**config.mk**
```make
export PLATFORM = asap7
export DESIGN_NAME = pc_redirect_unit
export DESIGN_NICKNAME = d
export VERILOG_FILES = /design/src/rtl/pipeline_pkg.sv /design/src/rtl/pc_target_calc.sv /design/src/rtl/pc_redirect_unit.sv
export SDC_FILE = /design/constraint.sdc
export NUM_CORES = 1
export LEC_CHECK = 0
export BUFFER_PORTS_ARGS = -buffer_cell BUFx2_ASAP7_75t_R
export CAP_MARGIN = 10
export CORE_MARGIN = 1
export CORE_UTILIZATION = 57
export CORNER = WC
export DETAILED_ROUTE_END_ITERATION = 8
export PLACE_DENSITY = 0.82
export SLEW_MARGIN = 10
export SYNTH_ARGS = -nofsm -noshare
export SYNTH_HDL_FRONTEND = slang
export SYNTH_SLANG_ARGS = --single-unit
```
**constraint.sdc**
```tcl
# times in ps, capacitances in fF
create_clock -name Clk -period 760 [get_ports Clk]
set_input_delay 76 -clock Clk [delete_from_list [all_inputs] [get_ports Clk]]
set_output_delay 76 -clock Clk [all_outputs]
set_load 1 [all_outputs]
```
**src/rtl/pipeline_pkg.sv**
```systemverilog
// Shared pipeline definitions for the fetch-side redirect logic.
// State encoding and address constants.
package pipeline_pkg;

  localparam int ADDR_W = 32;
  localparam logic [31:0] RESET_PC = 32'h0000_0000;
  localparam int INSTR_BYTES = 4;

  typedef enum logic {
    ST_RUN,
    ST_PENDING
  } redir_state_t;

endpackage

```
**src/rtl/pc_target_calc.sv**
```systemverilog
// Redirect target selection: jr > j/jal > branch.
// Purely combinational; all arithmetic wraps.
module pc_target_calc
  import pipeline_pkg::*;
#(
  parameter int AW = 32
) (
  input  logic          branch,
  input  logic [15:0]   jump_amount,
  input  logic          jump,
  input  logic [25:0]   jump_target,
  input  logic          jump_reg,
  input  logic [AW-1:0] jump_reg_addr,
  input  logic [AW-1:0] id_pc_plus4,
  output logic [AW-1:0] target,
  output logic          req,
  output logic          misalign
);

  logic [AW-1:0] br_off;
  logic [AW-1:0] br_tgt;
  logic [AW-1:0] j_tgt;
  logic [AW-1:0] jr_tgt;

  assign br_off = {{(AW-18){jump_amount[15]}}, jump_amount, 2'b00};
  assign br_tgt = id_pc_plus4 + br_off;
  assign j_tgt  = {id_pc_plus4[AW-1:28], jump_target, 2'b00};
  assign jr_tgt = {jump_reg_addr[AW-1:2], 2'b00};

  assign req      = jump_reg | jump | branch;
  assign misalign = jump_reg & (jump_reg_addr[1:0] != 2'b00);

  // priority select of the redirect target
  always_comb begin
    target = br_tgt;
    if (jump_reg)
      target = jr_tgt;
    else if (jump)
      target = j_tgt;
  end

endmodule

```
**src/rtl/pc_redirect_unit.sv**
```systemverilog
// Program counter owner: applies ID-stage redirects, holds
// them across stalls, and flushes the wrong-path fetch.
module pc_redirect_unit
  import pipeline_pkg::*;
#(
  parameter int          ADDR_W   = 32,
  parameter logic [31:0] RESET_PC = 32'h0000_0000,
  parameter int          CNT_W    = 16
) (
  input  logic              Clk,
  input  logic              Reset_n,
  input  logic              Stall,
  input  logic              Branch,
  input  logic [15:0]       JumpAmount,
  input  logic              Jump,
  input  logic [25:0]       JumpTarget,
  input  logic              JumpReg,
  input  logic [ADDR_W-1:0] JumpRegAddr,
  input  logic [ADDR_W-1:0] ID_PCPlus4,
  output logic [ADDR_W-1:0] PC,
  output logic [ADDR_W-1:0] PCPlus4,
  output logic              IFID_Flush,
  output logic              Pending,
  output logic              MisalignErr,
  output logic [CNT_W-1:0]  RedirectCount
);

  redir_state_t      state, state_n;
  logic [ADDR_W-1:0] pend_tgt, pend_tgt_n;
  logic [ADDR_W-1:0] pc_n;
  logic [ADDR_W-1:0] target;
  logic              req;
  logic              misalign;
  logic              apply;
  logic              mis_n;

  pc_target_calc #(.AW(ADDR_W)) u_calc (
    .branch        (Branch),
    .jump_amount   (JumpAmount),
    .jump          (Jump),
    .jump_target   (JumpTarget),
    .jump_reg      (JumpReg),
    .jump_reg_addr (JumpRegAddr),
    .id_pc_plus4   (ID_PCPlus4),
    .target        (target),
    .req           (req),
    .misalign      (misalign)
  );

  assign PCPlus4 = PC + ADDR_W'(INSTR_BYTES);
  assign Pending = (state == ST_PENDING);

  // next-state, next-PC and flush decision
  always_comb begin
    state_n    = state;
    pc_n       = PC;
    pend_tgt_n = pend_tgt;
    IFID_Flush = 1'b0;
    apply      = 1'b0;
    mis_n      = 1'b0;
    case (state)
      ST_RUN: begin
        mis_n = misalign;
        if (!Stall) begin
          if (req) begin
            pc_n       = target;
            IFID_Flush = 1'b1;
            apply      = 1'b1;
          end else begin
            pc_n = PCPlus4;
          end
        end else if (req) begin
          pend_tgt_n = target;
          state_n    = ST_PENDING;
        end
      end
      ST_PENDING: begin
        if (!Stall) begin
          pc_n       = pend_tgt;
          IFID_Flush = 1'b1;
          apply      = 1'b1;
          state_n    = ST_RUN;
        end
      end
      default: state_n = ST_RUN;
    endcase
  end

  // state, PC, held target and error pulse registers
  always_ff @(posedge Clk or negedge Reset_n) begin
    if (!Reset_n) begin
      state       <= ST_RUN;
      PC          <= RESET_PC[ADDR_W-1:0];
      pend_tgt    <= '0;
      MisalignErr <= 1'b0;
    end else begin
      state       <= state_n;
      PC          <= pc_n;
      pend_tgt    <= pend_tgt_n;
      MisalignErr <= mis_n;
    end
  end

  // saturating count of applied redirects
  always_ff @(posedge Clk or negedge Reset_n) begin
    if (!Reset_n)
      RedirectCount <= '0;
    else if (apply && (RedirectCount != '1))
      RedirectCount <= RedirectCount + 1'b1;
  end

endmodule

```
# ---- Yosys cells after proc, flatten, opt, wreduce, memory -nomap -nowiden
# Cells that the tools add are included.
dict set report word_totals {
  mem_count 0
  wordCells 33
  mem_bits_ro 0
  input_bits 112
  ramBits 0
  latchBits 0
  out_inout_bits 83
  regBits 82
}
dict set report op_classes {
  div_mod_pow 0
  n_shift 0
  mul 0
  n_reduce_logical 4
  add_sub_neg 3
  n_mux 14
  eq_ne 3
  bitwise 4
  order_cmp 0
}
# operator count
set op_table {}
lappend op_table {{$mux W32} 5}
lappend op_table {{$pmux W32 S2} 1}
lappend op_table {{$add A32 B3 Y32 const B} 1}
lappend op_table {{$add A32 B32 Y32} 1}
lappend op_table {{$add A16 B1 Y16 const B} 1}
lappend op_table {{$ne A16 B16 Y1 const B} 1}
lappend op_table {{$mux W1} 6}
lappend op_table {{$ne A2 B2 Y1 const B} 2}
lappend op_table {{$pmux W1 S2} 2}
lappend op_table {{$reduce_and A3 Y1} 1}
lappend op_table {{$or A1 B1 Y1} 2}
lappend op_table {{$reduce_and A2 Y1} 1}
lappend op_table {{$reduce_bool A2 Y1} 1}
lappend op_table {{$and A1 B1 Y1} 1}
lappend op_table {{$logic_and A1 B1 Y1} 1}
lappend op_table {{$not A1 Y1} 1}

# ---- Depth between registers and ports, before layout
# Gate-level depths: netlist (run 1).
dict set report logic_depth {
  word_depth 6
  depth_mapped 11
  ltp_nobuf 10
}

# ---- Hierarchy
# A second synthesis (run 1) with hierarchy kept.
dict set report unflattened {
  cells_unflattened 854
  hier_area_um2 110.050
}
# mod seq_area_each_um2 instances cells_each area_per_inst_um2
set modules_own_cells {}
lappend modules_own_cells {pc_redirect_unit 31.085 1 511 71.879}
lappend modules_own_cells {pc_target_calc 0.000 1 343 38.170}

# ---- Worst setup path after synthesis (run 1)
# Ideal clock, no wire load.
dict set report synth_path {
  path_type {register to register}
  from {register PC[2]}
  to {register PC[27]}
  arrival_time_ps 695.5
  path_slack_ps 53.6
  n_path_buf 1
  required_time_ps 749.1
  synth_period_minus_slack_ps 706.4
  path_stages_with_launch 10
  setup_time_ps 10.9
  path_cell_list {DFFASRHQNx1 > OR5x1 > OR4x1 > OR5x1 > OR5x1 > XNOR2x1 > AO221x1 > AO221x1 > OA211x2 > BUFx3}
}
dict set report synth_between {
  elab_chain_cells 4
}
# item line
set synth_lines {}
lappend synth_lines {{start: declaration} pc_redirect_unit.sv:20} ;# output logic [ADDR_W-1:0] PC,
lappend synth_lines {{start signal: assignment} pc_redirect_unit.sv:93} ;# PC <= RESET_PC[ADDR_W-1:0];
lappend synth_lines {{start signal: assignment} pc_redirect_unit.sv:98} ;# PC <= pc_n;
lappend synth_lines {{$add A32 B3 Y32} pc_redirect_unit.sv:50} ;# assign PCPlus4 = PC + ADDR_W'(INSTR_BYTES);
lappend synth_lines {{named net PCPlus4[27]} pc_redirect_unit.sv:21} ;# output logic [ADDR_W-1:0] PCPlus4,
lappend synth_lines {{$mux W32} pc_redirect_unit.sv:65} ;# if (req) begin
lappend synth_lines {{$mux W32} pc_redirect_unit.sv:64} ;# if (!Stall) begin
lappend synth_lines {{$pmux W32 S2} pc_redirect_unit.sv:61} ;# case (state)
# The timed path passes the listed nets, and every way through them passes these cells. The select of a mux whose other input is x is not followed.
# A chain may end at the register's enable or synchronous reset.

# ---- Worst setup path in the final report (run 1)
dict set report layout_path {
  from {register PC[5]}
  to {output PCPlus4[30]}
}
dict set report layout_between {
  elab_chain_cells 1
}
# item line
set layout_lines {}
lappend layout_lines {{$add A32 B3 Y32} pc_redirect_unit.sv:50}
lappend layout_lines {{end: declaration} pc_redirect_unit.sv:21}
# No other way between the ends.

==> impl_metrics.ini, run 1 <==
[run_status]
status = complete, no violations

[placed_design]
gp_congestion = 0.592
io_buffers = 194
dp_hpwl_um = 2240

[synthesis]
synthDistinctLibCells = 40
synth.most_common_cell = INVx1
synthArstFlopShare_pct = 100
yosys.area.top_type_share_pct = 27.4
synth_seq_cells = 82
synth_warnings = 1
synth_flop_cell = DFFASRHQNx1
synth_cells = 885
syn_area_per_cell_um2 = 0.128
synth_area_um2 = 114
synth_top_cells_by_area = DFFASRHQNx1 27%, XNOR2x2 5.8%, AO21x1 4.9%
synth_top_area_cell = DFFASRHQNx1
netlist_top_cells_count = 92 x INVx1, 82 x DFFASRHQNx1, 64 x AO21x1
synth-seq-area-share_pct = 27.4

[sta]
slew_violations = 0
rsz0062_at_grt = no
min_period_ps = 747
hold_viol = 0
tns_ps = 0
clock.fmax_mhz = 1340
clock_skew_ps = 7.48
fin_crit_sh_pct = 98.3
slew_headroom_pct = 20.4
worst-slew-pin-transition_ps = 255
setup_viol = 0

[worst_setup_path]
required_ps = 684
arrival_ps = 671
critPathMaxStageDelay_ps = 116
path_cells = OR5x1 > OR4x1 > OR5x1 > OR4x1 > OA21x2 > NOR2x1 > BUFx2
crit_buf_inv = 1
critPathSlowestCell = DFFASRHQNx1
crit_type = reg2out
crit_fanout = 6
cp_top_family = simple AND/OR/NAND/NOR gates
end_kind = primary output
start_kind = flop

[clock_tree]
cts_tree = done
numCtsBuffers = 9
cts-root-buf = BUFx4
ctsResizeCount = 0
cts.sinks = 82
htree_levels = 3
clk_latency_ps = 96
clk_transition_reported_paths_ps = 42
holdBufCountCts = 0
cts_max_path_buffers = 2

[global_routing]
gr-usage-m2_pct = 31.0
grt_max_degree = 51
track_usage_pct = 12.7
m4_usage_pct = 2.95
grt_pass1_wl_um = 4330
use_m3_pct = 24.2
grt-ovfl-total = 0
grt-busiest-layer = M2
grt_pass1_vias = 8637

[detailed_routing]
avgViaCountPerCell = 7.82
drt_iter0_markers = 275
num_vias = 9710
routed-wl-m4_um = 414
drcViolationCount = 0
wirelength_um = 2830
ant_nets = 0
wl_per_cell_um = 2.28
wl_m2_um = 955
dr_wl_m3_um = 1320
drt_pre_antenna_iters = 4

[pwr]
comb_power_share_pct = 47.6
internal-power_mw = 0.224
power_frac_seq_pct = 36.4
switching_power_mw = 0.136
vdd_drop_max_v = 0.000948
total_power_mw = 0.361
power_density_nw_per_um2 = 2710
swShare_pct = 37.6
p_clk_share_pct = 16.0
leakagePower_nw = 1240

[run]
max-cap-violations = 0

[finish]
multiInputGateArea_um2 = 74.4
diodes = 0
area_growth_syn_to_layout_pct = 17.4
drive_gt1_share_pct = 43.8
nets = 1248
fill_cells = 1065
seq_area_um2 = 31.1
final_util_pct = 68.9

[die]
core_um2 = 193
io_pins = 195
rows = 51
die_w_um = 16.1
initial_core_util_pct = 58.7
fp.dieArea_um2 = 260
die_h_um = 16.1

[min_path]
hp-class = in2async
==> per-layer routing <==
metal	vias up	share of wire [%]
M5	2	5.2
M7	-	0
M3	854	46
M2	5111	34
M4	148	15
M1	3595	-
M6	0	0
==> worst reg2reg max path: stages (launching register included) <==
cell,delay [ps]
DFFASRHQNx1,116
OR5x1,103
OR4x1,72
OR5x1,104
OR5x1,89
XNOR2x1,42
AO221x1,48
AO221x1,48
OA211x2,54
==> metrics by stage <==
stage | area [µm²] | hold slack (ps) | cells | setup slack (ps)
6_report | 133 | 13.4 | 1242 | 13.1
5_1_grt | 133 | 13.8 | 1242 | 0.894
4_1_cts | 133 | 19.0 | 1240 | 13.0
3_5_place_dp | 132 | 82.8 | 1224 | 87.9
3_3_place_gp | 132 | 81.1 | 1224 | 95.8
2_1_floorplan | 117 | 47.8 | 966 | 53.6
==> repair_timing <==
item	CTS	global route
endpoints found under the hold margin	0	0
setup buffers	0	2
setup endpoints to repair	0	1
==> placed cells by master, fill, tap and decap left out, types with 6 or more instances in the layout <==
cell           n
AOI22x1        7
AO21x1        64
OR3x1         37
AND4x1        21
XNOR2x2       41
AO32x1         9
OR2x2         21
OA211x2       36
INVx1         92
BUFx4          9
OR4x1         29
TIEHIx1       82
AND3x1        29
OAI21x1       30
OA22x2         6
AO221x1       24
AND5x1         6
NAND2x1       55
AND2x2        55
NOR3x1         7
OA21x2        54
BUFx2        207
AO222x2        6
AOI21x1       22
AOI211x1       6
DFFASRHQNx1   82
NOR2x1        20
OR5x1          6
XOR2x2        32
==> logic make-up (layout without fill, tap and decap cells) <==
kind of cell	after synthesis	after routing	synth area share (%)
and+or+nand+nor	290	290	24.0
AOI/OAI and AO/OA	288	288	30.6
buffers and inverters	146	320	7.02
DFF	82	82	27.4
xor gates and xnor gates	74	74	10.5
adders and majority gates	4	4	0.527
other	1	82	0.0385
==> state kept, by name, summed over array words and instances, names as in the netlist <==
name           count
PC                32
pend_tgt          32
Pending            1
RedirectCount     16
MisalignErr        1
==> power by group through the flow <==
stage          combinational, mW  sequential [mW]  clock [mW]
2_1_floorplan              0.126            0.130           0
3_3_place_gp               0.169            0.133           0
3_5_place_dp               0.171            0.134           0
4_1_cts                    0.171            0.131      0.0575
5_1_grt                    0.179            0.133      0.0603
6_report                   0.172            0.131      0.0575
==> cell type report <==
type | instances | share of cell area, %
tap | 102 | 2.23
tie | 82 | 2.69
sequential | 82 | 23.3
clock buffer | 10 | 0.744
clock inverter | 6 | 0.383
inverter | 92 | 3.02
timing repair buffer | 212 | 11.8
multi-input combinational | 656 | 55.8
==> final timing paths <==
path	start	end	cells past startpoint	slack (ps)
worst max register to register	PC[5]	PC[27]	8	76
worst min register to register	pend_tgt[30]	pend_tgt[30]	1	82
min in group Clk	JumpRegAddr[16]	PC[16]	3	21
worst max-delay path	PC[5]	PCPlus4[30]	7	13
worst min-delay path	Reset_n	pend_tgt[9]	1	13
max in group asynchronous	Reset_n	RedirectCount[0]	2	554
Note: power is estimated with default switching activity, not from simulation.
==> run 2, diff against run 1 <==
--- a/config.mk
+++ b/config.mk
@@ -5,13 +5,14 @@
 export SDC_FILE = /design/constraint.sdc
 export NUM_CORES = 1
 export LEC_CHECK = 0
+export ABC_AREA = 1
 export BUFFER_PORTS_ARGS = -buffer_cell BUFx2_ASAP7_75t_R
 export CAP_MARGIN = 10
 export CORE_MARGIN = 1
 export CORE_UTILIZATION = 57
 export CORNER = WC
 export DETAILED_ROUTE_END_ITERATION = 8
-export PLACE_DENSITY = 0.82
+export PLACE_DENSITY = 0.81
 export SLEW_MARGIN = 10
 export SYNTH_ARGS = -nofsm -noshare
 export SYNTH_HDL_FRONTEND = slang
==> run 2 against run 1 <==
Against the previous run: count of clock-buffer cells in the layout unchanged; synthesized cell count increased by 19%; design area is 9.7% higher; fmax rose by 10%; sequential power down 5%; total power rose by 7.1%; flip-flop and latch count stayed put; core utilization is 1.2 points lower; global-route usage down 0.51 points; critical path type unchanged; largest power group unchanged.
==> impl_metrics.ini, run 2 <==
[placed_design]
gp_congestion = 0.576
pre_cts_slack_ps = 134
dp_hpwl_um = 2390
io_buffers = 194
place_area_um2 = 144
place_inst = 1408

[detailed_routing]
avgViaCountPerCell = 6.97
num_vias = 9928
wl_per_cell_um = 1.97
wirelength_um = 2800
drt_iter0_markers = 209
drt_pre_antenna_iters = 4
drcViolationCount = 0
ant_nets = 0

[pwr]
vdd_drop_max_v = 0.00152
power_density_nw_per_um2 = 2640
leakagePower_nw = 1360

[clock_tree]
htree_levels = 3
clk_transition_reported_paths_ps = 43
cts.sinks = 82
postCtsSetupBuffers = 0
clk_latency_ps = 96
numCtsBuffers = 9
cts_max_path_buffers = 2
ctsResizeCount = 0
cts_tree = done
cts-root-buf = BUFx4
holdBufCountCts = 0

[min_path]
worstHoldStart = JumpRegAddr[1]
hold_depth = 2
hp-class = in2reg
holdPathEnd = MisalignErr

[worst_setup_path]
end_kind = primary output
crit_buf_inv = 1
required_ps = 684
cp_top_family = simple AND/OR/NAND/NOR gates
reg2reg_to = RedirectCount[3]
critPathSlowestCell = DFFASRHQNx1
path_cells = NOR2x2 > AND4x2 > AND4x2 > NAND2x2 > NOR2x2 > AND3x1 > NOR2x1 > BUFx2
ff2ff_path_depth = 10
start_kind = flop
crit_type = reg2out
r2r-start = RedirectCount[13]
r2r_slack_ps = 221
crit_fanout = 6
arrival_ps = 602
critPathMaxStageDelay_ps = 127

[finish]
nets = 1424
fill_cells = 1211
diodes = 0
fin_area_um2 = 146
seq_area_um2 = 31.1
area_growth_syn_to_layout_pct = 16.1
final_cells = 1424
layout_common_cells = 202 x BUFx2, 145 x INVx1, 138 x NOR2x1
drive_gt1_share_pct = 33.9
reg.largest.list = PC x32, pend_tgt x32, RedirectCount x16
final_common_cell = BUFx2
multiInputGateArea_um2 = 84.5

[synthesis]
synth_seq_cells = 82
syn_area_per_cell_um2 = 0.119
synthAdderAreaFrac_pct = 0.162
synth_flop_cell = DFFASRHQNx1
synth_cells = 1055
synth.most_common_cell = INVx1
synthArstFlopShare_pct = 100
yosys.area.top_type_share_pct = 24.7
synth_xor_area_share_pct = 11.6
synth_comb_area_leader = compound AO/OA/AOI/OAI gates
synth_top_cells_by_area = DFFASRHQNx1 25%, AOI21x1 12%, NOR2x1 9.6%
netlist_top_cells_count = 145 x INVx1, 138 x NOR2x1, 132 x AOI21x1
synth_compound_area_share_pct = 30.5
synth_area_um2 = 126
synth_warnings = 1
synthDistinctLibCells = 40
synth-seq-area-share_pct = 24.7
synth_top_area_cell = DFFASRHQNx1
synth-simple-area-share_pct = 24.8

[global_routing]
grt-busiest-layer = M2
track_usage_pct = 12.2
grt-ovfl-total = 0
grt_pass1_wl_um = 4530
gr-usage-m2_pct = 28.5
grt_max_degree = 83
grt_pass1_vias = 9099
use_m3_pct = 24.3
m4_usage_pct = 3.08

[sta]
clock.fmax_mhz = 1470
worst-slew-pin-transition_ps = 274
clock_skew_ps = 7.84
slew_headroom_pct = 14.5
slew_violations = 0
fin_crit_sh_pct = 89.2
worst_hold_slack_ps = 20.2
timing.final.ws_setup_ps = 81.9
hold_viol = 0
min_period_ps = 678
setup_viol = 0
rsz0062_at_grt = no
tns_ps = 0

[die]
io_pins = 195
rows = 54
core_um2 = 216
initial_core_util_pct = 58.4
die_w_um = 16.9
fp.dieArea_um2 = 284
die_h_um = 16.9

[run]
max-cap-violations = 0

[run_status]
status = complete, no violations
## run 2: changes by cell type in the layout (fill, tap and decap cells not counted), sizes merged, moves of 18 or more
| cell | previous run | this run |
|---|---|---|
| OA211 | 36 | 9 |
| OR2 | 21 | 3 |
| INV | 98 | 158 |
| OR3 | 37 | 2 |
| OR4 | 29 | 0 |
| XOR2 | 32 | 66 |
| OA21 | 54 | 33 |
| OAI21 | 30 | 67 |
| AOI21 | 22 | 132 |
| NOR2 | 20 | 143 |
| AO221 | 24 | 4 |
| NAND2 | 55 | 93 |
## run 2: cell families (layout without fill, tap and decap cells)
logic type | after synthesis | in the layout
DFF | 82 | 82
AOI/OAI and AO/OA | 344 | 344
xor gates and xnor gates | 91 | 91
adders and majority gates | 1 | 1
buffers and inverters | 195 | 375
other | 1 | 82
and+or+nand+nor | 341 | 341
## run 2: area by class of cell
class | count | share of cell area (%)
clock inverter | 6 | 0.559
tap | 108 | 2.15
clock buffer | 10 | 0.748
tie | 82 | 2.45
timing repair buffer | 206 | 10.3
inverter | 153 | 4.68
sequential | 82 | 21.3
multi-input combinational | 777 | 57.8
## run 2: metal layers
metal	vias up	wire length, µm
M1	3837	-
M5	2	134
M2	5291	983
M4	141	324
M6	0	0
M3	657	1360
M7	-	0
## run 2: per-stage QoR
step	util [%]	power [mW]
after floorplan	-	0.276
after global placement	66.9	0.325
after detailed placement	66.9	0.327
after CTS	67.8	0.387
after global routing	67.8	0.402
final	67.8	0.386
## run 2: power breakdown
part	switching, mW	leakage (nW)	total [mW]	internal, mW
clock	0.0382	28.3	0.0623	0.0241
combinational	0.106	1130	0.199	0.0917
sequential	0.0144	201	0.125	0.110
total	0.159	1360	0.386	0.226
## run 2: how the worst max path moves through the flow
stage,startpoint,endpoint,slack [ps],cells past startpoint
2_1_floorplan,JumpAmount[0],pend_tgt[28],258,14
3_3_place_gp,JumpAmount[15],PC[26],146,12
3_5_place_dp,JumpAmount[15],PC[26],134,12
4_1_cts,PC[2],PCPlus4[28],81,8
5_1_grt,PC[2],PCPlus4[28],62,8
6_report,PC[2],PCPlus4[28],82,8
==> run 3, diff against run 2 <==
--- a/config.mk
+++ b/config.mk
@@ -9,10 +9,10 @@
 export BUFFER_PORTS_ARGS = -buffer_cell BUFx2_ASAP7_75t_R
 export CAP_MARGIN = 10
 export CORE_MARGIN = 1
-export CORE_UTILIZATION = 57
+export CORE_UTILIZATION = 49
 export CORNER = WC
 export DETAILED_ROUTE_END_ITERATION = 8
-export PLACE_DENSITY = 0.81
+export PLACE_DENSITY = 0.71
 export SLEW_MARGIN = 10
 export SYNTH_ARGS = -nofsm -noshare
 export SYNTH_HDL_FRONTEND = slang
==> constraint.sdc (replaced) <==
# times in ps, capacitances in fF
create_clock -name Clk -period 680 [get_ports Clk]
set_input_delay 68 -clock Clk [delete_from_list [all_inputs] [get_ports Clk]]
set_output_delay 68 -clock Clk [all_outputs]
set_load 1 [all_outputs]
==> run 3 against run 2 <==
Against the previous run: critical path depth did not move; core utilization decreased by 9.9 points; combinational power increased by 12%; non-clock buffer count rose by 8; flip-flop and latch count stayed put; first-iteration DRC count shrank 28%; worst setup slack lost 56 ps; count of clock-buffer cells in the layout is the same; worst hold slack got worse by 15 ps; final cell count rose by 1.3%; critical endpoint unchanged; total power grew 12%; design area up 0.76%.
==> impl_metrics.ini, run 3 (synthesis gave the netlist of run 2 again) <==
[worst_setup_path]
reg2reg_to = RedirectCount[3]
start_kind = flop
r2r-start = RedirectCount[13]
ff2ff_path_depth = 10
required_ps = 612
crit_type = reg2out
r2r_slack_ps = 140
cp_top_family = simple AND/OR/NAND/NOR gates
crit_buf_inv = 1
critPathMaxStageDelay_ps = 124
critPathSlowestCell = DFFASRHQNx1
critPathCapture = PCPlus4[28]
arrival_ps = 586
end_kind = primary output
crit_cells = 8
startpoint = PC[2]
crit_fanout = 6
path_cells = NOR2x2 > AND4x2 > AND4x2 > NAND2x2 > NOR2x2 > AND3x1 > NOR2x1 > BUFx2

[finish]
fill_cells = 1479
final_common_cell = BUFx2
layout_common_cells = 209 x BUFx2, 145 x INVx1, 138 x NOR2x1
fin_area_um2 = 147
nets = 1432
reg.largest.list = PC x32, pend_tgt x32, RedirectCount x16
drive_gt1_share_pct = 34.3
diodes = 0
area_growth_syn_to_layout_pct = 17.0

[detailed_routing]
drt_iter0_markers = 150
ant_nets = 0
avgViaCountPerCell = 6.80
wirelength_um = 2960
num_vias = 9810
drt_pre_antenna_iters = 4
drcViolationCount = 0
wl_per_cell_um = 2.05

[sta]
setup_viol = 0
clock.fmax_mhz = 1530
slew_violations = 0
worst-slew-pin-transition_ps = 257
rsz0062_at_grt = no
min_period_ps = 654
tns_ps = 0
hold_viol = 0
fin_crit_sh_pct = 96.2
slew_headroom_pct = 19.6
clock_skew_ps = 8.76

[clock_tree]
htree_levels = 3
numCtsBuffers = 9
cts_max_path_buffers = 2
cts_tree = done
clk_latency_ps = 98
clk_transition_reported_paths_ps = 45
ctsResizeCount = 0
cts.sinks = 82
cts-root-buf = BUFx4

[die]
rows = 59
initial_core_util_pct = 49.4
die_h_um = 18.0
fp.dieArea_um2 = 325
die_w_um = 18.0
core_um2 = 255
io_pins = 195

[run]
max-cap-violations = 0

[pwr]
power_density_nw_per_um2 = 2940
total_power_mw = 0.433
vdd_drop_max_v = 0.00229
leakagePower_nw = 1370

[placed_design]
place_area_um2 = 145
dp_hpwl_um = 2510
io_buffers = 194
gp_congestion = 0.592

[global_routing]
grt_pass1_wl_um = 4630
grt_max_degree = 62
grt_pass1_vias = 9251
grt-ovfl-total = 0
track_usage_pct = 11.0

[run_status]
status = complete, no violations

[min_path]
hp-class = in2async
[run 3: metal layers]
metal / vias to the layer above / GRT usage [%] / wire length [µm] / part of all wire [%]
M7: - / 0 / 0 / 0
M6: 0 / 0 / 0 / 0
M5: 0 / 3.20 / 138 / 4.7
M4: 139 / 2.01 / 252 / 8.5
M3: 533 / 22.9 / 1460 / 49
M2: 5285 / 25.6 / 1100 / 37
M1: 3853 / - / - / -
[run 3: worst min-delay path by stage]
stage                           from                 to  depth (start not counted)
floorplan                    Reset_n        MisalignErr                          0
global placement    RedirectCount[4]   RedirectCount[4]                          1
detailed placement  RedirectCount[4]   RedirectCount[4]                          1
CTS                   JumpRegAddr[1]        MisalignErr                          2
global route                 Reset_n  RedirectCount[13]                          1
finish                       Reset_n  RedirectCount[12]                          1
[run 3: power breakdown]
group	switching (mW)	internal, mW
clock	0.0435	0.0268
sequential	0.0162	0.123
combinational	0.119	0.103
total	0.179	0.253
[run 3: area by class of cell]
class	count	area (µm²)	area share (%)
Multi-Input combinational cell	777	84.5	57.4
Sequential cell	82	31.1	21.1
Timing Repair Buffer	214	15.7	10.7
Inverter	153	6.84	4.64
Tie cell	82	3.59	2.44
Tap cell	118	3.44	2.34
Clock buffer	10	1.09	0.742
Clock inverter	6	0.991	0.673
[run 3: what timing repair did]
action | in CTS | in global routing
endpoints found under the setup margin | 0 | 2
hold endpoints to repair | 0 | 0
setup buffers | 0 | 5
hold buffers | 0 | 0
[run 3: through the flow]
step	setup WS [ps]	instances	util, %	hold slack (ps)
floorplan	179	1136	-	39.8
global placement	111	1421	56.9	83.7
detailed placement	102	1421	56.9	84.1
CTS	10.5	1437	57.7	13.1
global route	6.23	1442	57.8	0.442
finish	25.7	1442	57.8	5.60
[run 3: worst reg2reg max path: stages (launching register included)]
cell	delay, ps
DFFASRHQNx1	114
INVx2	28
NAND2x1	22
INVx1	27
AND5x1	65
NAND3x1	22
OAI21x1	65
NOR2x1	49
NAND2x1	35
NOR2x1	29
XOR2x2	55
